This run uses the IHP SG13G2 PDK with a modified .lib file. The gates' delay, capacitance and power values were changed, so the results differ from those of the original IHP SG13G2. The other PDK files (.lef, .gds, wire RC) are unchanged.

==> src/rtl/aibcr3_dcc_intp_ctrl_if.sv <==
// Control/status bundle between the DCC loop controller and its neighbours.
interface aibcr3_dcc_intp_ctrl_if #(
   parameter int unsigned COARSE_W = 3
);
   localparam int unsigned CW = COARSE_W + 3;

   logic                en;
   logic                dcc_up;
   logic                dcc_dn;
   logic                ovrd_en;
   logic [CW-1:0]       ovrd_code;
   logic [2:0]          gray;
   logic [COARSE_W-1:0] coarse;
   logic [CW-1:0]       code;
   logic                locked;
   logic                busy;

   // Side that drives enables/votes and observes the code
   modport master (
      output en, dcc_up, dcc_dn, ovrd_en, ovrd_code,
      input  gray, coarse, code, locked, busy
   );

   // Controller side
   modport slave (
      input  en, dcc_up, dcc_dn, ovrd_en, ovrd_code,
      output gray, coarse, code, locked, busy
   );
endinterface

==> src/rtl/aibcr3_dcc_intp_ctrl.sv <==
// DCC loop controller: filters up/down duty votes over a window and steps a
// {coarse, fine} code by one LSB per window; fine bits leave as Gray code.
module aibcr3_dcc_intp_ctrl #(
   parameter int unsigned COARSE_W   = 3,
   parameter int unsigned INIT_CODE  = 32,
   parameter int unsigned SETTLE_CYC = 16,
   parameter int unsigned WIN_CYC    = 32,
   parameter int unsigned THRESH     = 4,
   parameter int unsigned LOCK_REV   = 4
) (
   input logic                   CLKIN,
   input logic                   RST,
   aibcr3_dcc_intp_ctrl_if.slave ctl
);
   localparam int unsigned CW      = COARSE_W + 3;
   localparam int unsigned ACC_W   = $clog2(WIN_CYC + 1) + 1;
   localparam int unsigned CNT_MAX = (SETTLE_CYC > WIN_CYC) ? SETTLE_CYC : WIN_CYC;
   localparam int unsigned CNT_W   = (CNT_MAX > 1) ? $clog2(CNT_MAX) : 1;
   localparam int unsigned REV_W   = $clog2(LOCK_REV + 1);

   localparam logic [CW-1:0]           INIT_VAL    = CW'(INIT_CODE);
   localparam logic signed [ACC_W-1:0] THR_P       = ACC_W'(THRESH);
   localparam logic signed [ACC_W-1:0] THR_N       = -THR_P;
   localparam logic signed [ACC_W-1:0] VOTE_P      = ACC_W'(1);
   localparam logic signed [ACC_W-1:0] VOTE_N      = -VOTE_P;
   localparam logic [CNT_W-1:0]        SETTLE_LAST = CNT_W'(SETTLE_CYC - 1);
   localparam logic [CNT_W-1:0]        WIN_LAST    = CNT_W'(WIN_CYC - 1);
   localparam logic [REV_W-1:0]        REV_MAX     = '1;
   localparam logic [REV_W-1:0]        LOCK_VAL    = REV_W'(LOCK_REV);

   typedef enum logic [1:0] {IDLE, SETTLE, SAMPLE, UPDATE} state_t;
   typedef enum logic [1:0] {DIR_NONE, DIR_UP, DIR_DN} dir_t;

   state_t                  state;
   dir_t                    last_dir;
   dir_t                    dir_upd;
   logic [CNT_W-1:0]        cnt;
   logic signed [ACC_W-1:0] acc;
   logic signed [ACC_W-1:0] vote;
   logic [REV_W-1:0]        rev_cnt;
   logic [REV_W-1:0]        rev_upd;
   logic [CW-1:0]           code_q;
   logic [CW-1:0]           step_code;
   logic [2:0]              gray_q;
   logic [COARSE_W-1:0]     coarse_q;
   logic                    locked_q;
   logic                    busy_q;
   logic                    step_up;
   logic                    step_dn;

   function automatic logic [2:0] gray_of(input logic [CW-1:0] c);
      return c[2:0] ^ (c[2:0] >> 1);
   endfunction

   assign ctl.code   = code_q;
   assign ctl.gray   = gray_q;
   assign ctl.coarse = coarse_q;
   assign ctl.locked = locked_q;
   assign ctl.busy   = busy_q;

   // Vote decode and UPDATE-cycle decision: step direction, next code, reversal count
   always_comb begin
      vote      = '0;
      step_up   = 1'b0;
      step_dn   = 1'b0;
      step_code = code_q;
      rev_upd   = rev_cnt;
      dir_upd   = last_dir;
      if (ctl.dcc_up && !ctl.dcc_dn)      vote = VOTE_P;
      else if (ctl.dcc_dn && !ctl.dcc_up) vote = VOTE_N;
      // A step that would leave the code range counts as no step at all
      step_up = (acc > THR_P) && (code_q != '1);
      step_dn = (acc < THR_N) && (code_q != '0);
      if (step_up) step_code = code_q + CW'(1);
      if (step_dn) step_code = code_q - CW'(1);
      if (step_up || step_dn) begin
         dir_upd = step_up ? DIR_UP : DIR_DN;
         if (last_dir == dir_upd)
            rev_upd = '0;
         else if (last_dir != DIR_NONE)
            rev_upd = (rev_cnt == REV_MAX) ? rev_cnt : rev_cnt + REV_W'(1);
      end
   end

   // Loop FSM with reset > override > disable > normal sequencing priority
   always_ff @(posedge CLKIN) begin
      if (RST) begin
         state    <= IDLE;
         cnt      <= '0;
         acc      <= '0;
         rev_cnt  <= '0;
         last_dir <= DIR_NONE;
         locked_q <= 1'b0;
         busy_q   <= 1'b0;
         code_q   <= INIT_VAL;
         gray_q   <= gray_of(INIT_VAL);
         coarse_q <= INIT_VAL[CW-1:3];
      end else if (ctl.ovrd_en) begin
         state    <= IDLE;
         cnt      <= '0;
         acc      <= '0;
         rev_cnt  <= '0;
         locked_q <= 1'b0;
         busy_q   <= 1'b0;
         code_q   <= ctl.ovrd_code;
         gray_q   <= gray_of(ctl.ovrd_code);
         coarse_q <= ctl.ovrd_code[CW-1:3];
      end else if (!ctl.en) begin
         state    <= IDLE;
         cnt      <= '0;
         acc      <= '0;
         rev_cnt  <= '0;
         last_dir <= DIR_NONE;
         locked_q <= 1'b0;
         busy_q   <= 1'b0;
      end else begin
         case (state)
            IDLE: begin
               state  <= SETTLE;
               busy_q <= 1'b1;
               cnt    <= '0;
               acc    <= '0;
            end
            SETTLE: begin
               if (cnt == SETTLE_LAST) begin
                  state <= SAMPLE;
                  cnt   <= '0;
               end else begin
                  cnt <= cnt + CNT_W'(1);
               end
            end
            SAMPLE: begin
               acc <= acc + vote;
               if (cnt == WIN_LAST) begin
                  state <= UPDATE;
                  cnt   <= '0;
               end else begin
                  cnt <= cnt + CNT_W'(1);
               end
            end
            UPDATE: begin
               state    <= SETTLE;
               cnt      <= '0;
               acc      <= '0;
               code_q   <= step_code;
               gray_q   <= gray_of(step_code);
               coarse_q <= step_code[CW-1:3];
               rev_cnt  <= rev_upd;
               last_dir <= dir_upd;
               if (rev_upd >= LOCK_VAL) locked_q <= 1'b1;
            end
            default: begin
               state  <= IDLE;
               busy_q <= 1'b0;
            end
         endcase
      end
   end
endmodule

==> src/flat_wrapper.sv <==
// flat-port wrapper written by rule: the top's interface ports become plain ports
module aibcr3_dcc_intp_ctrl_flat 
#(
   parameter int unsigned COARSE_W   = 3,
   parameter int unsigned INIT_CODE  = 32,
   parameter int unsigned SETTLE_CYC = 16,
   parameter int unsigned WIN_CYC    = 32,
   parameter int unsigned THRESH     = 4,
   parameter int unsigned LOCK_REV   = 4
)
  (CLKIN, RST, ctl_en, ctl_dcc_up, ctl_dcc_dn, ctl_ovrd_en, ctl_ovrd_code, ctl_gray, ctl_coarse, ctl_code, ctl_locked, ctl_busy);
  aibcr3_dcc_intp_ctrl_if #(.COARSE_W(COARSE_W)) ctl_i ();
  input logic CLKIN;
  input logic RST;
  input wire logic [$bits(ctl_i.en)-1:0] ctl_en;
  input wire logic [$bits(ctl_i.dcc_up)-1:0] ctl_dcc_up;
  input wire logic [$bits(ctl_i.dcc_dn)-1:0] ctl_dcc_dn;
  input wire logic [$bits(ctl_i.ovrd_en)-1:0] ctl_ovrd_en;
  input wire logic [$bits(ctl_i.ovrd_code)-1:0] ctl_ovrd_code;
  output wire logic [$bits(ctl_i.gray)-1:0] ctl_gray;
  output wire logic [$bits(ctl_i.coarse)-1:0] ctl_coarse;
  output wire logic [$bits(ctl_i.code)-1:0] ctl_code;
  output wire logic [$bits(ctl_i.locked)-1:0] ctl_locked;
  output wire logic [$bits(ctl_i.busy)-1:0] ctl_busy;
  assign ctl_i.en = ctl_en;
  assign ctl_i.dcc_up = ctl_dcc_up;
  assign ctl_i.dcc_dn = ctl_dcc_dn;
  assign ctl_i.ovrd_en = ctl_ovrd_en;
  assign ctl_i.ovrd_code = ctl_ovrd_code;
  assign ctl_gray = ctl_i.gray;
  assign ctl_coarse = ctl_i.coarse;
  assign ctl_code = ctl_i.code;
  assign ctl_locked = ctl_i.locked;
  assign ctl_busy = ctl_i.busy;
  aibcr3_dcc_intp_ctrl #(.COARSE_W(COARSE_W), .INIT_CODE(INIT_CODE), .SETTLE_CYC(SETTLE_CYC), .WIN_CYC(WIN_CYC), .THRESH(THRESH), .LOCK_REV(LOCK_REV)) u_core (.CLKIN(CLKIN), .RST(RST), .ctl(ctl_i));
endmodule
==> config.mk <==
export PLATFORM = ihp-sg13g2
export DESIGN_NAME = aibcr3_dcc_intp_ctrl_flat
export DESIGN_NICKNAME = d
export VERILOG_FILES = /design/src/rtl/aibcr3_dcc_intp_ctrl_if.sv /design/src/rtl/aibcr3_dcc_intp_ctrl.sv /design/src/flat_wrapper.sv
export SDC_FILE = /design/constraint.sdc
export NUM_CORES = 1
export LEC_CHECK = 0
export BUFFER_PORTS_ARGS = -buffer_cell sg13g2_buf_2
export CORE_UTILIZATION = 64
export CTS_BUF_LIST = sg13g2_buf_4 sg13g2_buf_8
export DETAILED_ROUTE_END_ITERATION = 12
export HOLD_SLACK_MARGIN = 0.03
export LIB_FILES = /design/modified/sg13g2_stdcell_typ_1p20V_25C.lib
export MAX_ROUTING_LAYER = Metal4
export PLACE_DENSITY = 0.88
export SLEW_MARGIN = 20
export SYNTH_ARGS = -nofsm -noshare
export SYNTH_HDL_FRONTEND = slang
export SYNTH_SLANG_ARGS = --single-unit
==> constraint.sdc <==
create_clock -name CLKIN -period 2.4 [get_ports CLKIN]
set_input_delay 0.72 -clock CLKIN [delete_from_list [all_inputs] [get_ports CLKIN]]
set_output_delay 0.72 -clock CLKIN [all_outputs]
set_load 0.02 [all_outputs]
==> ihp-sg13g2_excerpts/config.mk <==
# Excerpt of ihp-sg13g2/config.mk
# A value set with ?= is a default, which the design's own settings replace.
export DONT_USE_CELLS += \
sg13g2_lgcp_1 \
sg13g2_sighold \
sg13g2_slgcp_1 \
sg13g2_dfrbp_2
export IO_PLACER_V ?= Metal2
export IO_PLACER_H ?= Metal3
export CORE_MARGIN ?= 17.5
export PLACE_DENSITY ?= 0.65
export MIN_ROUTING_LAYER    ?= Metal2
export MAX_ROUTING_LAYER    ?= Metal5
==> ihp-sg13g2_excerpts/tech.lef <==
# Excerpt of ihp-sg13g2/lef/sg13g2_tech.lef
LAYER Metal2
  TYPE ROUTING ;
  DIRECTION VERTICAL ;
  PITCH 0.48 ;
  WIDTH 0.20 ;
END Metal2
LAYER Metal3
  TYPE ROUTING ;
  DIRECTION HORIZONTAL ;
  PITCH 0.42 ;
  WIDTH 0.20 ;
END Metal3
LAYER Metal4
  TYPE ROUTING ;
  DIRECTION VERTICAL ;
  PITCH 0.48 ;
  WIDTH 0.20 ;
END Metal4
LAYER Metal5
  TYPE ROUTING ;
  DIRECTION HORIZONTAL ;
  PITCH 0.42 ;
  WIDTH 0.20 ;
END Metal5
# Excerpt of ihp-sg13g2/lef/sg13g2_stdcell.lef
SITE CoreSite
  CLASS CORE ;
  SIZE 0.48 BY 3.78 ;
END CoreSite
==> ihp-sg13g2_excerpts/setRC.tcl <==
# Excerpt of ihp-sg13g2/setRC.tcl
# Resistance in kohm and capacitance in pF, per um of wire. Final timing uses extracted values instead.
set_layer_rc -layer Metal2 -resistance 2.53519E-03 -capacitance 1.69121E-04
set_layer_rc -layer Metal3 -resistance 1.54329E-03 -capacitance 1.82832E-04
set_layer_rc -layer Metal4 -resistance 6.31424E-04 -capacitance 1.66454E-04
set_layer_rc -layer Metal5 -resistance 6.84051E-04 -capacitance 8.57431E-05
set_wire_rc -signal -resistance 2.07259E-03 -capacitance 1.73072E-04
set_wire_rc -clock -resistance 2.48603E-03 -capacitance 1.44812E-04
==> ihp-sg13g2_excerpts/modified/cells.lib <==
/* modified .lib (not the original values) */
/* An excerpt, not the whole library; the values are the modified ones that the flow read. It holds,
   for a selection of cell families, the type with the most total area after synthesis of the first
   run. Some cells of the worst setup path after synthesis of the first run are included. Some of
   that path's arcs have their delay table, with only the index points near the path's slews and
   loads. Where several tables fit an arc's edges, the slowest sets its delay; tables that set no
   delay on this path are left out. The other tables are samples, cut to their first index points.
   Everything else is left out. */
/* /design/modified/sg13g2_stdcell_typ_1p20V_25C.lib (modified) */
library (sg13g2_stdcell_typ_1p20V_25C) {
  delay_model : table_lookup;
  capacitive_load_unit (1,pf);
  leakage_power_unit : "1pW";
  time_unit : "1ns";
  voltage_unit : "1V";
  input_threshold_pct_fall : 50;
  input_threshold_pct_rise : 50;
  nom_voltage : 1.2;
  output_threshold_pct_fall : 50;
  output_threshold_pct_rise : 50;
  slew_lower_threshold_pct_fall : 20;
  slew_lower_threshold_pct_rise : 20;
  slew_upper_threshold_pct_fall : 80;
  slew_upper_threshold_pct_rise : 80;
  power_lut_template (POWER_7x7ds1) {
    variable_1 : input_transition_time;
    variable_2 : total_output_net_capacitance;
  }
  lu_table_template (TIMING_DELAY_7x7ds1) {
    variable_1 : input_net_transition;
    variable_2 : total_output_net_capacitance;
  }
  power_lut_template (passive_POWER_7x1ds1) {
    variable_1 : input_transition_time;
  }
  cell (sg13g2_a21oi_1) {
    area : 9.072;
    cell_leakage_power : 65.2519;
    pin (Y) {
      direction : "output";
      function : "!((A1*A2)+B1)";
      internal_power () {
        related_pin : "B1";
        rise_power (POWER_7x7ds1) {
          index_1 ("0.0186, 0.0966, 0.174");
          index_2 ("0.001, 0.0234, 0.039");
          values ( \
            "0.00251345, 0.00301494, 0.00296867", \
            "0.00244683, 0.00273601, 0.00278984", \
            "0.00261942, 0.00265021, 0.0027169" \
          );
        }
      }
    }
    pin (A1) {
      direction : "input";
      capacitance : 0.0036167;
    }
    pin (A2) {
      direction : "input";
      capacitance : 0.00365939;
    }
    pin (B1) {
      direction : "input";
      capacitance : 0.00345395;
    }
  }
  cell (sg13g2_a221oi_1) {
    area : 14.5152;
    pin (Y) {
      direction : "output";
      function : "!((A1*A2)+(B1*B2)+C1)";
      timing () {
        related_pin : "B1";
        timing_sense : negative_unate;
        timing_type : combinational;
        when : "(A1 * !A2 * B2 * !C1)";
        cell_rise (TIMING_DELAY_7x7ds1) {
          index_1 ("0.0186, 0.0966");
          index_2 ("0.001, 0.0234, 0.039");
          values ( \
            "0.109751, 0.340667, 0.498855", \
            "0.140421, 0.374842, 0.533717" \
          );
        }
      }
    }
    pin (A1) {
      direction : "input";
      capacitance : 0.00355986;
    }
    pin (A2) {
      direction : "input";
      capacitance : 0.00360296;
    }
    pin (B1) {
      direction : "input";
      capacitance : 0.00350944;
    }
    pin (B2) {
      direction : "input";
      capacitance : 0.00362471;
    }
    pin (C1) {
      direction : "input";
      capacitance : 0.00342708;
    }
  }
  cell (sg13g2_and3_1) {
    area : 12.7008;
    cell_leakage_power : 92.3971;
    pin (X) {
      direction : "output";
      function : "(A*B*C)";
      timing () {
        related_pin : "A";
        timing_sense : positive_unate;
        timing_type : combinational;
        cell_rise (TIMING_DELAY_7x7ds1) {
          index_1 ("0.0186, 0.0966");
          index_2 ("0.001, 0.0234");
          values ( \
            "0.106981, 0.196955", \
            "0.144823, 0.235403" \
          );
        }
      }
    }
    pin (A) {
      direction : "input";
      capacitance : 0.00225679;
    }
    pin (B) {
      direction : "input";
      capacitance : 0.00223782;
    }
    pin (C) {
      direction : "input";
      capacitance : 0.00224501;
    }
  }
  cell (sg13g2_buf_1) {
    area : 7.2576;
    cell_leakage_power : 109.214;
    pin (X) {
      direction : "output";
      function : "A";
    }
    pin (A) {
      direction : "input";
      capacitance : 0.00282924;
    }
  }
  cell (sg13g2_buf_4) {
    area : 14.5152;
    pin (X) {
      direction : "output";
      function : "A";
      timing () {
        related_pin : "A";
        timing_sense : positive_unate;
        timing_type : combinational;
        cell_rise (TIMING_DELAY_7x7ds1) {
          index_1 ("0.0966, 0.174, 0.3294");
          index_2 ("0.001, 0.0936, 0.156");
          values ( \
            "0.165466, 0.27835, 0.342726", \
            "0.208841, 0.325361, 0.389488", \
            "0.273444, 0.397851, 0.460355" \
          );
        }
      }
    }
    pin (A) {
      direction : "input";
      capacitance : 0.00462769;
    }
  }
  cell (sg13g2_dfrbpq_1) {
    area : 48.9888;
    cell_leakage_power : 449.254;
    pin (Q) {
      direction : "output";
      function : "IQ";
      timing () {
        related_pin : "CLK";
        timing_sense : non_unate;
        timing_type : rising_edge;
        cell_rise (TIMING_DELAY_7x7ds1) {
          index_1 ("0.0186, 0.0966");
          index_2 ("0.0234, 0.039, 0.0648");
          values ( \
            "0.237065, 0.283413, 0.360314", \
            "0.277881, 0.324353, 0.400871" \
          );
        }
      }
    }
    pin (CLK) {
      direction : "input";
      capacitance : 0.00304665;
      internal_power () {
        rise_power (passive_POWER_7x1ds1) {
          index_1 ("0.0186, 0.0966");
          values ( \
            "0.00850604, 0.00820859" \
          );
        }
      }
    }
    pin (D) {
      direction : "input";
      capacitance : 0.00156158;
    }
    pin (RESET_B) {
      direction : "input";
      capacitance : 0.00559533;
    }
    ff (IQ,IQN) {
      clear : "RESET_B'";
      clocked_on : "CLK";
      next_state : "D";
    }
  }
  cell (sg13g2_inv_1) {
    area : 5.4432;
    cell_leakage_power : 54.1828;
    pin (Y) {
      direction : "output";
      function : "!(A)";
      timing () {
        related_pin : "A";
        timing_sense : negative_unate;
        timing_type : combinational;
        cell_rise (TIMING_DELAY_7x7ds1) {
          index_1 ("0.0186, 0.0966, 0.174");
          index_2 ("0.001, 0.0234");
          values ( \
            "0.0193308, 0.0798031", \
            "0.0374434, 0.119736", \
            "0.0464917, 0.151368" \
          );
        }
      }
    }
    pin (A) {
      direction : "input";
      capacitance : 0.00318287;
    }
  }
  cell (sg13g2_mux2_1) {
    area : 18.144;
    cell_leakage_power : 140.413;
    pin (X) {
      direction : "output";
      function : "(!S*A0)+(S*A1)";
      timing () {
        related_pin : "A0";
        timing_sense : positive_unate;
        timing_type : combinational;
        cell_rise (TIMING_DELAY_7x7ds1) {
          index_1 ("0.0186, 0.0966");
          index_2 ("0.001, 0.0234");
          values ( \
            "0.0723191, 0.136964", \
            "0.104828, 0.169777" \
          );
        }
      }
    }
    pin (A0) {
      direction : "input";
      capacitance : 0.00328105;
    }
    pin (A1) {
      direction : "input";
      capacitance : 0.00340384;
    }
    pin (S) {
      direction : "input";
      capacitance : 0.00595937;
    }
  }
  cell (sg13g2_nand3_1) {
    area : 9.072;
    cell_leakage_power : 93.2877;
    pin (Y) {
      direction : "output";
      function : "!(A*B*C)";
    }
    pin (A) {
      direction : "input";
      capacitance : 0.00328294;
    }
    pin (B) {
      direction : "input";
      capacitance : 0.00343082;
    }
    pin (C) {
      direction : "input";
      capacitance : 0.00339625;
    }
  }
  cell (sg13g2_nand3b_1) {
    area : 12.7008;
    pin (Y) {
      direction : "output";
      function : "!(!A_N*B*C)";
      timing () {
        related_pin : "A_N";
        timing_sense : positive_unate;
        timing_type : combinational;
        cell_fall (TIMING_DELAY_7x7ds1) {
          index_1 ("0.0186, 0.0966, 0.174");
          index_2 ("0.001, 0.0234");
          values ( \
            "0.107369, 0.30182", \
            "0.15187, 0.346348", \
            "0.179256, 0.373839" \
          );
        }
      }
    }
    pin (A_N) {
      direction : "input";
      capacitance : 0.00253372;
    }
    pin (B) {
      direction : "input";
      capacitance : 0.00338932;
    }
    pin (C) {
      direction : "input";
      capacitance : 0.00340842;
    }
  }
  cell (sg13g2_nor2_1) {
    area : 7.2576;
    cell_leakage_power : 59.7049;
    pin (Y) {
      direction : "output";
      function : "!(A+B)";
      internal_power () {
        related_pin : "B";
        rise_power (POWER_7x7ds1) {
          index_1 ("0.0186, 0.0966");
          index_2 ("0.001, 0.0234, 0.039");
          values ( \
            "0.00231879, 0.0027525, 0.0027551", \
            "0.0022322, 0.00248956, 0.00252643" \
          );
        }
      }
    }
    pin (A) {
      direction : "input";
      capacitance : 0.00328393;
    }
    pin (B) {
      direction : "input";
      capacitance : 0.00315258;
    }
  }
  cell (sg13g2_nor4_2) {
    area : 21.7728;
    pin (Y) {
      direction : "output";
      function : "!(A+B+C+D)";
      timing () {
        related_pin : "A";
        timing_sense : negative_unate;
        timing_type : combinational;
        cell_fall (TIMING_DELAY_7x7ds1) {
          index_1 ("0.174, 0.3294");
          index_2 ("0.001, 0.0468");
          values ( \
            "0.0755075, 0.156176", \
            "0.102101, 0.209473" \
          );
        }
      }
    }
    pin (A) {
      direction : "input";
      capacitance : 0.00621959;
    }
    pin (B) {
      direction : "input";
      capacitance : 0.00617453;
    }
    pin (C) {
      direction : "input";
      capacitance : 0.00612582;
    }
    pin (D) {
      direction : "input";
      capacitance : 0.00597669;
    }
  }
  cell (sg13g2_o21ai_1) {
    area : 9.072;
    cell_leakage_power : 89.9144;
    pin (Y) {
      direction : "output";
      function : "!((A1+A2)*B1)";
      timing () {
        related_pin : "A1";
        timing_sense : negative_unate;
        timing_type : combinational;
        cell_fall (TIMING_DELAY_7x7ds1) {
          index_1 ("0.0186, 0.0966");
          index_2 ("0.001, 0.0234, 0.039");
          values ( \
            "0.0472696, 0.144212, 0.210218", \
            "0.0746764, 0.180086, 0.24657" \
          );
        }
      }
    }
    pin (A1) {
      direction : "input";
      capacitance : 0.00293325;
    }
    pin (A2) {
      direction : "input";
      capacitance : 0.00290632;
    }
    pin (B1) {
      direction : "input";
      capacitance : 0.00279238;
    }
  }
  cell (sg13g2_or3_2) {
    area : 14.5152;
    cell_leakage_power : 172.089;
    pin (X) {
      direction : "output";
      function : "(A+B+C)";
      timing () {
        related_pin : "A";
        timing_sense : positive_unate;
        timing_type : combinational;
        cell_rise (TIMING_DELAY_7x7ds1) {
          index_1 ("0.0186, 0.0966, 0.174");
          index_2 ("0.001, 0.0468, 0.078");
          values ( \
            "0.0863837, 0.171826, 0.222781", \
            "0.137164, 0.223426, 0.274234", \
            "0.173546, 0.262161, 0.312822" \
          );
        }
      }
    }
    pin (A) {
      direction : "input";
      capacitance : 0.00219784;
    }
    pin (B) {
      direction : "input";
      capacitance : 0.00214331;
    }
    pin (C) {
      direction : "input";
      capacitance : 0.0020372;
    }
  }
  cell (sg13g2_tiehi) {
    area : 7.2576;
    cell_leakage_power : 65.034;
    pin (L_HI) {
      direction : "output";
      function : "1";
    }
  }
  cell (sg13g2_xnor2_1) {
    area : 14.5152;
    cell_leakage_power : 122.703;
    pin (Y) {
      direction : "output";
      function : "!(A^B)";
      timing () {
        related_pin : "A";
        timing_sense : non_unate;
        timing_type : combinational;
        cell_rise (TIMING_DELAY_7x7ds1) {
          index_1 ("0.0186, 0.0966");
          index_2 ("0.001, 0.0234, 0.039");
          values ( \
            "0.0500444, 0.171502, 0.254239", \
            "0.0753828, 0.201096, 0.284169" \
          );
        }
      }
    }
    pin (A) {
      direction : "input";
      capacitance : 0.00567801;
    }
    pin (B) {
      direction : "input";
      capacitance : 0.00513919;
    }
  }
}
# results with the modified .lib
# Word-level counts from Yosys, hierarchy flattened
# Index checks and enable logic that the tools add are counted.
[classes]
addsub = 5
magnitude_cmp = 3
eq_ne = 12
mux = 28
bitwise = 4
n_reduce_logical = 19
[ops]
columns = ["cell", "count"]
rows = [
  ["3-bit 2-to-1 mux", 10],
  ["6-bit 2-to-1 mux", 5],
  ["5-bit case mux with 3 select lines", 1],
  ["7-bit 2-to-1 mux", 2],
  ["7-bit case mux with 2 select lines", 1],
  ["2-bit 2-to-1 mux", 6],
  ["5-bit 2-to-1 mux", 2],
  ["2-bit by 1-bit inequality test with 1-bit output (second input constant)", 4],
  ["2-bit nonzero test", 4],
  ["7-bit adder", 1],
  ["7-bit by 4-bit > comparator with 1-bit output (second input constant)", 1],
  ["7-bit by 3-bit < comparator with 1-bit output (second input constant)", 1],
  ["6-bit by 1-bit adder with 6-bit output (second input constant)", 1],
  ["6-bit inequality test (second input constant)", 1],
  ["2-bit case mux with 3 select lines", 1],
  ["2-bit AND reduction", 3],
  ["6-bit nonzero test", 1],
  ["6-bit by 1-bit subtractor with 6-bit output (second input constant)", 1],
  ["3-bit by 2-bit bitwise XOR with 3-bit output", 2],
  ["5-bit by 1-bit adder with 5-bit output (second input constant)", 1],
  ["5-bit by 4-bit equality test with 1-bit output (second input constant)", 1],
  ["5-bit equality test (second input constant)", 1],
  ["2-bit equality test (second input constant)", 2],
  ["1-bit logical AND", 4],
  ["other kinds (12)", 14],
]
[word_totals]
register_bits = 33
input_bits = 12
out_inout_bits = 14
word_cells = 81

# Depth between registers and ports, before layout
# Gate-level depths: netlist of the first run.
[depth]
depth_word = 8
depth_mapped = 8
mapped_depth_nobuf = 6

# Least setup slack after synthesis of the first run
# OpenSTA, ideal clock, no wires.
[synth_path]
path_kind = "register -> register"
startpoint = "register u_core.code_q[0] (netlist: u_core.ctl.code[0])"
endpoint = "register u_core.coarse_q[0] (netlist: u_core.ctl.coarse[0])"
arrival_ps = 1465
required_ps = 2272
setup_slack_ps = 807
path_stages_with_launch = 8
n_path_buf = 1
path_cell_list = "dfrbpq_1 nor4_2 a221oi_1 buf_4 o21ai_1 nand3b_1 a22oi_1 nor2_1"
[synth_between]
elab_chain_len = 7
[synth_lines]
columns = ["element", "line", "text"]
rows = [
  ["start, declared", "aibcr3_dcc_intp_ctrl.sv:42", "logic [CW-1:0] code_q;"],
  ["start signal, assigned", "aibcr3_dcc_intp_ctrl.sv:105", "code_q <= ctl.ovrd_code;"],
  ["start signal, assigned", "aibcr3_dcc_intp_ctrl.sv:145", "code_q <= step_code;"],
  ["parallel branches: the longest is 3 deep, another holds 6-bit by 1-bit adder with 6-bit output", "--", ""],
  ["6-bit 2-to-1 mux (*)", "aibcr3_dcc_intp_ctrl.sv:75", "if (step_dn) step_code = code_q - CW'(1);"],
  ["3-bit 2-to-1 mux (*)", "aibcr3_dcc_intp_ctrl.sv:117", "case (state)"],
  ["3-bit 2-to-1 mux (*)", "aibcr3_dcc_intp_ctrl.sv:108", "end else if (!ctl.en) begin"],
  ["3-bit 2-to-1 mux (*)", "aibcr3_dcc_intp_ctrl.sv:98", "end else if (ctl.ovrd_en) begin"],
  ["end signal, assigned", "aibcr3_dcc_intp_ctrl.sv:97", "coarse_q <= INIT_VAL[CW-1:3];"],
  ["end signal, assigned", "aibcr3_dcc_intp_ctrl.sv:107", "coarse_q <= ctl.ovrd_code[CW-1:3];"],
  ["end signal, assigned", "aibcr3_dcc_intp_ctrl.sv:147", "coarse_q <= step_code[CW-1:3];"],
  ["end, declared", "aibcr3_dcc_intp_ctrl.sv:45", "logic [COARSE_W-1:0] coarse_q;"],
]
# Mark *: on every way between the ends. The select of a mux whose other input is x is not followed.
# A chain may end at the register's enable or synchronous reset.

# Final worst setup path of the first run
[layout_path]
startpoint = "register u_core.acc[3]"
endpoint = "register u_core.rev_cnt[2]"
[layout_between]
elab_chain_len = 6
[layout_lines]
columns = ["element", "line", "text"]
rows = [
  ["start, declared", "aibcr3_dcc_intp_ctrl.sv:38", "logic signed [ACC_W-1:0] acc;"],
  ["start signal, assigned", "aibcr3_dcc_intp_ctrl.sv:133", "acc <= acc + vote;"],
  ["7-bit by 4-bit > comparator with 1-bit output", "aibcr3_dcc_intp_ctrl.sv:72", "step_up = (acc > THR_P) && (code_q != '1);"],
  ["1-bit logical AND", "aibcr3_dcc_intp_ctrl.sv:72", ""],
  ["2-bit 2-to-1 mux", "aibcr3_dcc_intp_ctrl.sv:77", "dir_upd = step_up ? DIR_UP : DIR_DN;"],
  ["2-bit equality test", "aibcr3_dcc_intp_ctrl.sv:78", "if (last_dir == dir_upd)"],
  ["3-bit 2-to-1 mux", "aibcr3_dcc_intp_ctrl.sv:78", ""],
  ["3-bit 2-to-1 mux (*)", "aibcr3_dcc_intp_ctrl.sv:76", "if (step_up || step_dn) begin"],
  ["end signal, assigned", "aibcr3_dcc_intp_ctrl.sv:148", "rev_cnt <= rev_upd;"],
  ["end, declared", "aibcr3_dcc_intp_ctrl.sv:40", "logic [REV_W-1:0] rev_cnt;"],
]
# Mark *: on every way between the ends. The rest lies on a longest branch, timed or not.

# Cells and area after synthesis of the first run, for the excerpt's cell types
[synth_cells_by_type]
columns = ["cell_type", "count", "total_area_um2"]
rows = [
  ["dfrbpq_1", 29, 1420.7],
  ["nor2_1", 38, 275.8],
  ["a21oi_1", 21, 190.5],
  ["xnor2_1", 13, 188.7],
  ["nand3_1", 15, 136.1],
  ["o21ai_1", 14, 127.0],
  ["a221oi_1", 5, 72.6],
  ["buf_1", 9, 65.3],
  ["inv_1", 11, 59.9],
  ["nand3b_1", 4, 50.8],
  ["buf_4", 3, 43.5],
  ["and3_1", 3, 38.1],
  ["mux2_1", 2, 36.3],
  ["nor4_2", 1, 21.8],
  ["or3_2", 1, 14.5],
  ["tiehi", 1, 7.3],
  ["types not in the excerpt (15)", 66, 689.0],
  ["total", 236, 3437.8],
]

# Slew, load and delay along the worst setup path after synthesis of the first run
# OpenSTA, ideal clock, no wires.
[synth_launch]
path_kind = "register -> register"
launch_clock_arrival_ns = 0.0000
[synth_path_arcs]
columns = ["cell_type", "pins", "edge_in_out", "input_slew_ns", "load_cap_pF", "arc_delay_ns"]
rows = [
  ["dfrbpq_1", "CLK to Q", "rise to rise", 0.0000, 0.0534, 0.3165],
  ["nor4_2", "A to Y", "rise to fall", 0.2388, 0.0169, 0.1185],
  ["a221oi_1", "B1 to Y", "fall to rise", 0.0807, 0.0119, 0.2481],
  ["buf_4", "A to X", "rise to rise", 0.2490, 0.0346, 0.2836],
  ["o21ai_1", "A1 to Y", "rise to fall", 0.0880, 0.0194, 0.1576],
  ["nand3b_1", "A_N to Y", "fall to fall", 0.1359, 0.0035, 0.1873],
  ["a22oi_1", "B1 to Y", "fall to rise", 0.0911, 0.0032, 0.1140],
  ["nor2_1", "B to Y", "rise to fall", 0.0887, 0.0016, 0.0395],
]
[synth_capture]
arrival_ns = 1.4652
required_ns = 2.2723
setup_slack_ns = 0.8072

# results with the modified .lib
==> results of run 1 <==
power groups by stage:
stage | Combinational [uW] | Clock, uW | Sequential [uW]
after detailed placement | 74.1 | 0 | 523
after global routing | 83.0 | 278 | 515
after floorplan | 43.3 | 0 | 527
after global placement | 72.9 | 0 | 523
final | 75.4 | 248 | 515
after CTS | 74.7 | 256 | 514
sequential cells by signal (all words and copies together) (netlist names):
name and flops:
u_core.acc 7, u_core.cnt 5, u_core.ctl.busy 1, u_core.ctl.coarse 3
u_core.ctl.code 3, u_core.ctl.gray 2, u_core.ctl.locked 1, u_core.last_dir 2
u_core.rev_cnt 3, u_core.state 2
worst paths after layout:
path / start / endpoint / slack (ns) / cells after the start
worst max register to register: u_core.acc[3] / u_core.rev_cnt[2] / 0.48 / 6
worst max-delay path: u_core.acc[3] / u_core.rev_cnt[2] / 0.48 / 6
worst min-delay path: u_core.ctl.busy / u_core.ctl.busy / 0.34 / 2
worst min register to register: u_core.ctl.busy / u_core.ctl.busy / 0.34 / 2
synth_stat cells, types with 3 or more instances:
cell	n
dfrbpq_1	29
nor3_1	4
buf_1	9
nor4_1	3
xnor2_1	13
nand3b_1	4
nand2_1	13
inv_1	11
a21o_1	6
buf_4	3
and3_1	3
a22oi_1	13
nor2b_1	6
xor2_1	4
a221oi_1	5
nand2b_1	4
a21oi_1	21
nand4_1	4
and2_1	4
nor2_1	38
nand3_1	15
o21ai_1	14
layout by cell type (no fill, tap or decap), types with 5 or more instances in the layout:
master,instances
nor2b_1,6
inv_1,14
a22oi_1,13
nor2_1,38
o21ai_1,14
xnor2_1,13
buf_4,9
buf_2,25
tiehi,29
dfrbpq_1,29
nand3_1,15
buf_1,10
nand2_1,13
a21oi_1,21
a21o_1,6
a221oi_1,5
routing by layer:
layer   vias up  part of all wire (%)  GRT usage, %
Metal1      942                     -             -
Metal2      787                    53          20.2
Metal3       80                    41          10.2
Metal4        0                   5.8         0.285
Metal5        -                     0             -
area by class of cell:
cell class | instances | area [um2] | area share [%]
Clock buffer | 9 | 131 | 3.30
Clock inverter | 3 | 16.3 | 0.413
Inverter | 11 | 59.9 | 1.51
Multi-Input combinational cell | 182 | 1820 | 46.0
Sequential cell | 29 | 1420 | 35.9
Tie cell | 29 | 210 | 5.32
Timing Repair Buffer | 35 | 299 | 7.57
stage by stage:
stage | hold slack [ns] | utilization [%] | setup slack, ns | area [um2]
finish | 0.337 | 75.5 | 0.479 | 3960
global route | 0.361 | 75.5 | 0.280 | 3960
floorplan | 0.306 | - | 0.807 | 3640
global placement | 0.306 | 72.7 | 0.589 | 3810
CTS | 0.340 | 75.5 | 0.520 | 3960
detailed placement | 0.321 | 72.7 | 0.522 | 3810
cells by family after synthesis:
| kind of cell | share of synthesized area (%) |
|---|---|
| other | 0.211 |
| XOR/XNOR | 7.18 |
| flip-flops | 41.3 |
| buffers and inverters | 5.59 |
| AND/OR/NAND/NOR | 26.4 |
| AO/OA/AOI/OAI | 17.7 |
| multiplexers | 1.64 |
worst reg2reg max path: stages (launching register included):
cell	delay, ns
dfrbpq_1	0.28
and3_1	0.16
a221oi_1	0.47
buf_1	0.39
nand3b_1	0.22
nand3_1	0.17
a21oi_1	0.09
==> results by group, run 1 <==
Detailed routing
  – DRC violation count after routing: 0
  – Via-to-Cell Ratio: ~6.1
  – Total length of routed Metal3 wires: between 2000 and 2500 um
  – Wire length reported by the detailed router: 5980 um
  – Via count: roughly 1.8k
  – Metal4 wire length: about 350 um
  – Number of detailed-routing iterations run before antenna repair: 4
  – Remaining antenna violation count after routing: 0
  – Average wire per standard cell: 20.1 um
  – Initial drt markers: between 100 and 150
  – Detailed-routing wirelength on Metal2: around 3200 um

Floorplan
  – Effective utilization at floorplan: about two thirds
  – Area inside the core boundary: between 5000 and 6000 um2
  – Die outline width: around 110 um
  – Number of tap cells added at floorplan: 0
  – Die footprint: roughly 12000 um2
  – I/O pin cnt: 26
  – Site row count: 19
  – Floorplan die height: about 110 um

Final layout
  – Diodes inserted: 0
  – Final net count: roughly 310
  – Count of non-filler cells in the finished layout: approximately 300
  – Fill cells: between 200 and 300
  – Layout cell share with drive strength beyond 1: about an eighth
  – Syn-to-layout area delta: 15.0%

Yosys
  – Cells taking the most area after synthesis: dfrbpq_1 (41%), nor2_1 (8.0%), a21oi_1 (5.5%)
  – Average size of a mapped cell: approximately 15 um2
  – Portion of synthesized cell area occupied by the leading cell type: a little over 40%
  – Synthesized netlist cell count: roughly 240
  – Number of synthesized register bits: 29
  – Yosys synthesis warning count: 1
  – Post-synthesis sequential area ratio: 41.3%
  – Mapped cell area: roughly 3400 um2
  – Cell taking the most area after synthesis: dfrbpq_1
  – Most instantiated flip-flop cell in the synthesis netlist: dfrbpq_1
  – Unique cell type count in the Yosys netlist: 31

Power and ir drop
  – Power consumption: around 840 uW
  – Cell area power density: approximately 210 nW/um2
  – Net Switching: 187 uW
  – Internal power contribution: 651 uW
  – Lkg Pwr: 0.0945 uW
  – Peak supply drop: between 3 and 4 mV
  – Clock network power share: roughly 30%
  – Combinational share of power: 9.0%
  – Share of total power in sequential cells: slightly above 60%
  – Switching part of the total: between 20% and 30%

Setup path
  – Worst path slowest cell: a221oi_1
  – Required @ worst endpoint: approximately 2.6 ns
  – Crit path largest cell delay: 0.47 ns
  – Nature of the critical path endpoint: flop
  – Type of the worst setup path: flop to flop
  – Combined buffer and inverter count along the critical path: 1
  – Series of cell instances along the critical path: and3_1 -> a221oi_1 -> buf_1 -> nand3b_1 -> nand3_1 -> a21oi_1
  – Worst-path maximum fanout: 8
  – Family with the most delay on the worst path: compound AO/OA/AOI/OAI gates
  – Data arrival time of the critical path: between 2 and 2.5 ns
  – CP startpoint kind: flop

Hold path
  – Path category of the worst min-delay check: flop to flop

STA
  – Final Critical Period: roughly 1.9 ns
  – Pins over their fanout limit: 0
  – Worst setup skew after layout: 0.00981 ns
  – Period utilization: between 80% and 90%
  – Final hold violation count: 0
  – RSZ-0062 raised after global routing: no
  – Actual transition at the worst max-transition pin: approximately 0.53 ns
  – Slew HR: about four fifths
  – Max frequency: approximately 520 MHz
  – Number of max-slew violations in the final report: 0
  – Number of endpoints failing setup at the final stage: 0
  – Post-Route Setup TNS: 0 ns

Clock network
  – Clock tree buffer depth: 2
  – Count of buffers added by post-CTS timing repair for setup: 0
  – Number of clock sinks: 29
  – TritonCTS Buffers: 9
  – Clock Pin Slew Worst Setup and Hold Paths: approximately 0.060 ns
  – Number of buffers inserted by hold repair at cts: 0
  – Cells resized by post-CTS repair: 0
  – TritonCTS clock tree: done
  – CTS H-tree lvls: 3
  – Source-to-sink clock delay at the later pin of the worst-skew pair: about 0.36 ns
  – Master cell of the clock root buffer: buf_4

Global routing
  – Largest net degree at the start of global routing: 9
  – Vias in the first global route: 1742
  – Total congestion overflow after global routing: 0
  – GRT Overall Usage: roughly 10%
  – Wire length of the first global-routing pass: 9820 um
  – Antenna violations before repair: 0

Run
  – Max-Cap Viols: 0

Run status
  – Result of the run: finished, final reports clean

Place
  – Number of port buffers: 25
  – Final weighted congestion in routability-driven placement: 0.564
  – Half-perimeter wire length after detailed placement: approximately 4600 um
  – Placed instance count: about 290
No activity file was read; power rests on OpenSTA's default activity.
==> run 2: changes to the inputs <==
CORE_UTILIZATION = 60   (was 64)
PLACE_DENSITY = 0.83   (was 0.88)
clock period = 1.82 ns   (was 2.4 ns; I/O delays follow)
# results with the modified .lib
==> run 2 against run 1 <==
Cell count up 3.4%. Hold slack worse by 0.013 ns. Die area up 4.5%. First-iteration DRC count down 14%. Fmax up 15%. Sequential power up 31%. Via count up 0.11%. Critical path depth up 1. Sequential share of layout area down 0.71 points. Setup slack worse by 0.33 ns. Non-clock buffer count up 10.
==> results by group, run 2 (synthesis results as in run 1) <==
Run status
  – Result of the run: finished, final reports clean

Floorplan
  – Number of tap cells added at floorplan: 0 (unchanged)
  – Site row count: 19 (unchanged)
  – Area inside the core boundary: 5410 um2 (+3.3%)
  – Floorplan die height: 111 um (+2.2%)
  – Effective utilization at floorplan: 63.5% (-2.1 points)
  – Die outline width: 111 um (+2.2%)
  – Die footprint: 12300 um2 (+4.5%)
  – I/O pin cnt: 26 (unchanged)

Final layout
  – Final net count: 319 (+3.2%)
  – Count of non-filler cells in the finished layout: 308 (+3.4%)
  – Top Registers: u_core.acc x7, u_core.cnt x5
  – Layout cell share with drive strength beyond 1: 13.3% (+0.90 points)
  – Fill cells: 261 (+3.2%)
  – Diodes inserted: 0 (unchanged)
  – Register ranked first by flip-flop count: u_core.acc
  – Most common cell after layout, fill and taps aside: nor2_1
  – Most used cells in the layout excluding fill and tap cells: nor2_1 (38), buf_2 (29), dfrbpq_1 (29), tiehi (29), a21oi_1 (21)
  – Largest register FFs: 7 (unchanged)
  – Syn-to-layout area delta: 17.4%

STA
  – Period utilization: 92.0% (+12 points)
  – Number of endpoints failing setup at the final stage: 0 (unchanged)
  – Final hold violation count: 0 (unchanged)
  – Final Critical Period: 1.67 ns (-0.246 ns)
  – Number of max-slew violations in the final report: 0 (unchanged)
  – Worst setup skew after layout: 0.00539 ns (-0.00443 ns)
  – Actual transition at the worst max-transition pin: 0.354 ns (-0.172 ns)
  – Pins over their fanout limit: 0 (unchanged)
  – RSZ-0062 raised after global routing: no
  – Slew HR: 85.9% (+6.9 points)
  – Post-Route Setup TNS: 0 ns (unchanged)
  – Max frequency: 597 MHz (+15%)

Place
  – Final weighted congestion in routability-driven placement: 0.558 (-0.98%)
  – Half-perimeter wire length after detailed placement: 4820 um (+5.1%)
  – Placed instance count: 295 (+3.1%)
  – Number of port buffers: 25 (unchanged)

Clock network
  – Source-to-sink clock delay at the later pin of the worst-skew pair: 0.36 ns (about the same)
  – CTS H-tree lvls: 3 (unchanged)
  – Clock tree buffer depth: 2 (unchanged)
  – Number of buffers inserted by hold repair at cts: 0 (unchanged)
  – TritonCTS Buffers: 9 (unchanged)
  – Clock Pin Slew Worst Setup and Hold Paths: 0.06 ns (about the same)
  – TritonCTS clock tree: done
  – Master cell of the clock root buffer: buf_4
  – Number of clock sinks: 29 (unchanged)

Detailed routing
  – Initial drt markers: 99 (-14%)
  – Wire length reported by the detailed router: 6170 um (+3.2%)
  – DRC violation count after routing: 0 (unchanged)
  – Via count: 1811 (+0.11%)
  – Number of detailed-routing iterations run before antenna repair: 4 (unchanged)
  – Average wire per standard cell: 20.0 um (-0.17%)
  – Metal4 wire length: 276 um (-20%)
  – Total length of routed Metal3 wires: 2710 um (+10%)
  – Top routing layer in use: Metal4
  – Detailed-routing wirelength on Metal2: 3180 um (+0.19%)
  – Remaining antenna violation count after routing: 0 (unchanged)
  – Via-to-Cell Ratio: 5.88 (-3.1%)

Setup path
  – Type of the worst setup path: flop to flop
  – Data arrival time of the critical path: 1.89 ns (-0.26 ns)
  – Series of cell instances along the critical path: and4_1 -> a221oi_1 -> buf_2 -> nor2_1 -> nor4_1 -> a21oi_1 -> o21ai_1
  – Combined buffer and inverter count along the critical path: 1 (unchanged)
  – Worst path slowest cell: a221oi_1
  – Nature of the critical path endpoint: flop
  – Required @ worst endpoint: 2.04 ns (-0.59 ns)
  – Family with the most delay on the worst path: compound AO/OA/AOI/OAI gates
  – Worst-path maximum fanout: 7 (-1)
  – CP startpoint kind: flop
  – Crit path largest cell delay: 0.33 ns (-0.14 ns)

Power and ir drop
  – Lkg Pwr: 0.102 uW (+8.0%)
  – Cell area power density: 274 nW/um2 (+29%)
  – Peak supply drop: 3.55 mV (+0.82%)

Global routing
  – Total congestion overflow after global routing: 0 (unchanged)
  – Wire length of the first global-routing pass: 10200 um (+4.1%)
  – Antenna violations before repair: 0 (unchanged)
  – GRT Overall Usage: 10.5% (+0.27 points)
  – Largest net degree at the start of global routing: 9 (unchanged)
  – Vias in the first global route: 1764 (+1.3%)

Hold path
  – Path category of the worst min-delay check: flop to flop

Run
  – Max-Cap Viols: 0 (unchanged)
## run 2: cell count changes in the layout (fill, tap and decap cells not counted)
cell and delta:
buf_1 +6, buf_2 +4
## run 2: worst paths after layout
| kind | startpoint | depth (start not counted) | to | slack (ns) |
|---|---|---|---|---|
| worst min-delay path | u_core.ctl.busy | 2 | u_core.ctl.busy | 0.32 |
| worst max register to register | u_core.ctl.coarse[0] | 7 | u_core.ctl.locked | 0.15 |
| worst min register to register | u_core.ctl.busy | 2 | u_core.ctl.busy | 0.32 |
| worst max-delay path | u_core.ctl.coarse[0] | 7 | u_core.ctl.locked | 0.15 |
## run 2: layout make-up
type                       count  area [um2]  share of cell area, %
clock buffer                   9         131                   3.24
inverter                      11        59.9                   1.48
timing repair buffer          45         379                   9.40
clock inverter                 3        16.3                  0.405
tie                           29         210                   5.22
multi-input combinational    182        1820                   45.1
sequential                    29        1420                   35.2
## run 2: power breakdown
group          switching (uW)  internal [uW]
Combinational            66.3           38.0
Clock                     170            154
Sequential               8.95            668
## run 2: what timing repair did
item / in CTS / in global routing
setup buffers: 0 / 1
setup endpoints to repair: 0 / 8
hold endpoints to repair: 0 / 0
resized for setup: 0 / 2
## run 2: per-stage QoR
stage	setup slack, ns	instance area (um2)	util (%)	hold WS (ns)	power [uW]
3_5_place_dp	0.0758	3880	71.6	0.314	791
3_3_place_gp	0.130	3880	71.6	0.306	791
6_report	0.145	4040	74.6	0.324	1110
5_1_grt	0.0200	4040	74.6	0.354	1160
4_1_cts	0.0532	4020	74.4	0.331	1110
2_1_floorplan	0.227	3640	-	0.306	752
## run 2: worst min-delay path: stages, from the launching register on
cell      delay [ns]
dfrbpq_1        0.20
nor2_1          0.06
nor2_1          0.03
## run 2: layer usage
layer	vias up	track usage, %
Metal2	794	19.2
Metal4	0	0
Metal3	54	11.8
Metal1	963	-
Metal5	-	-
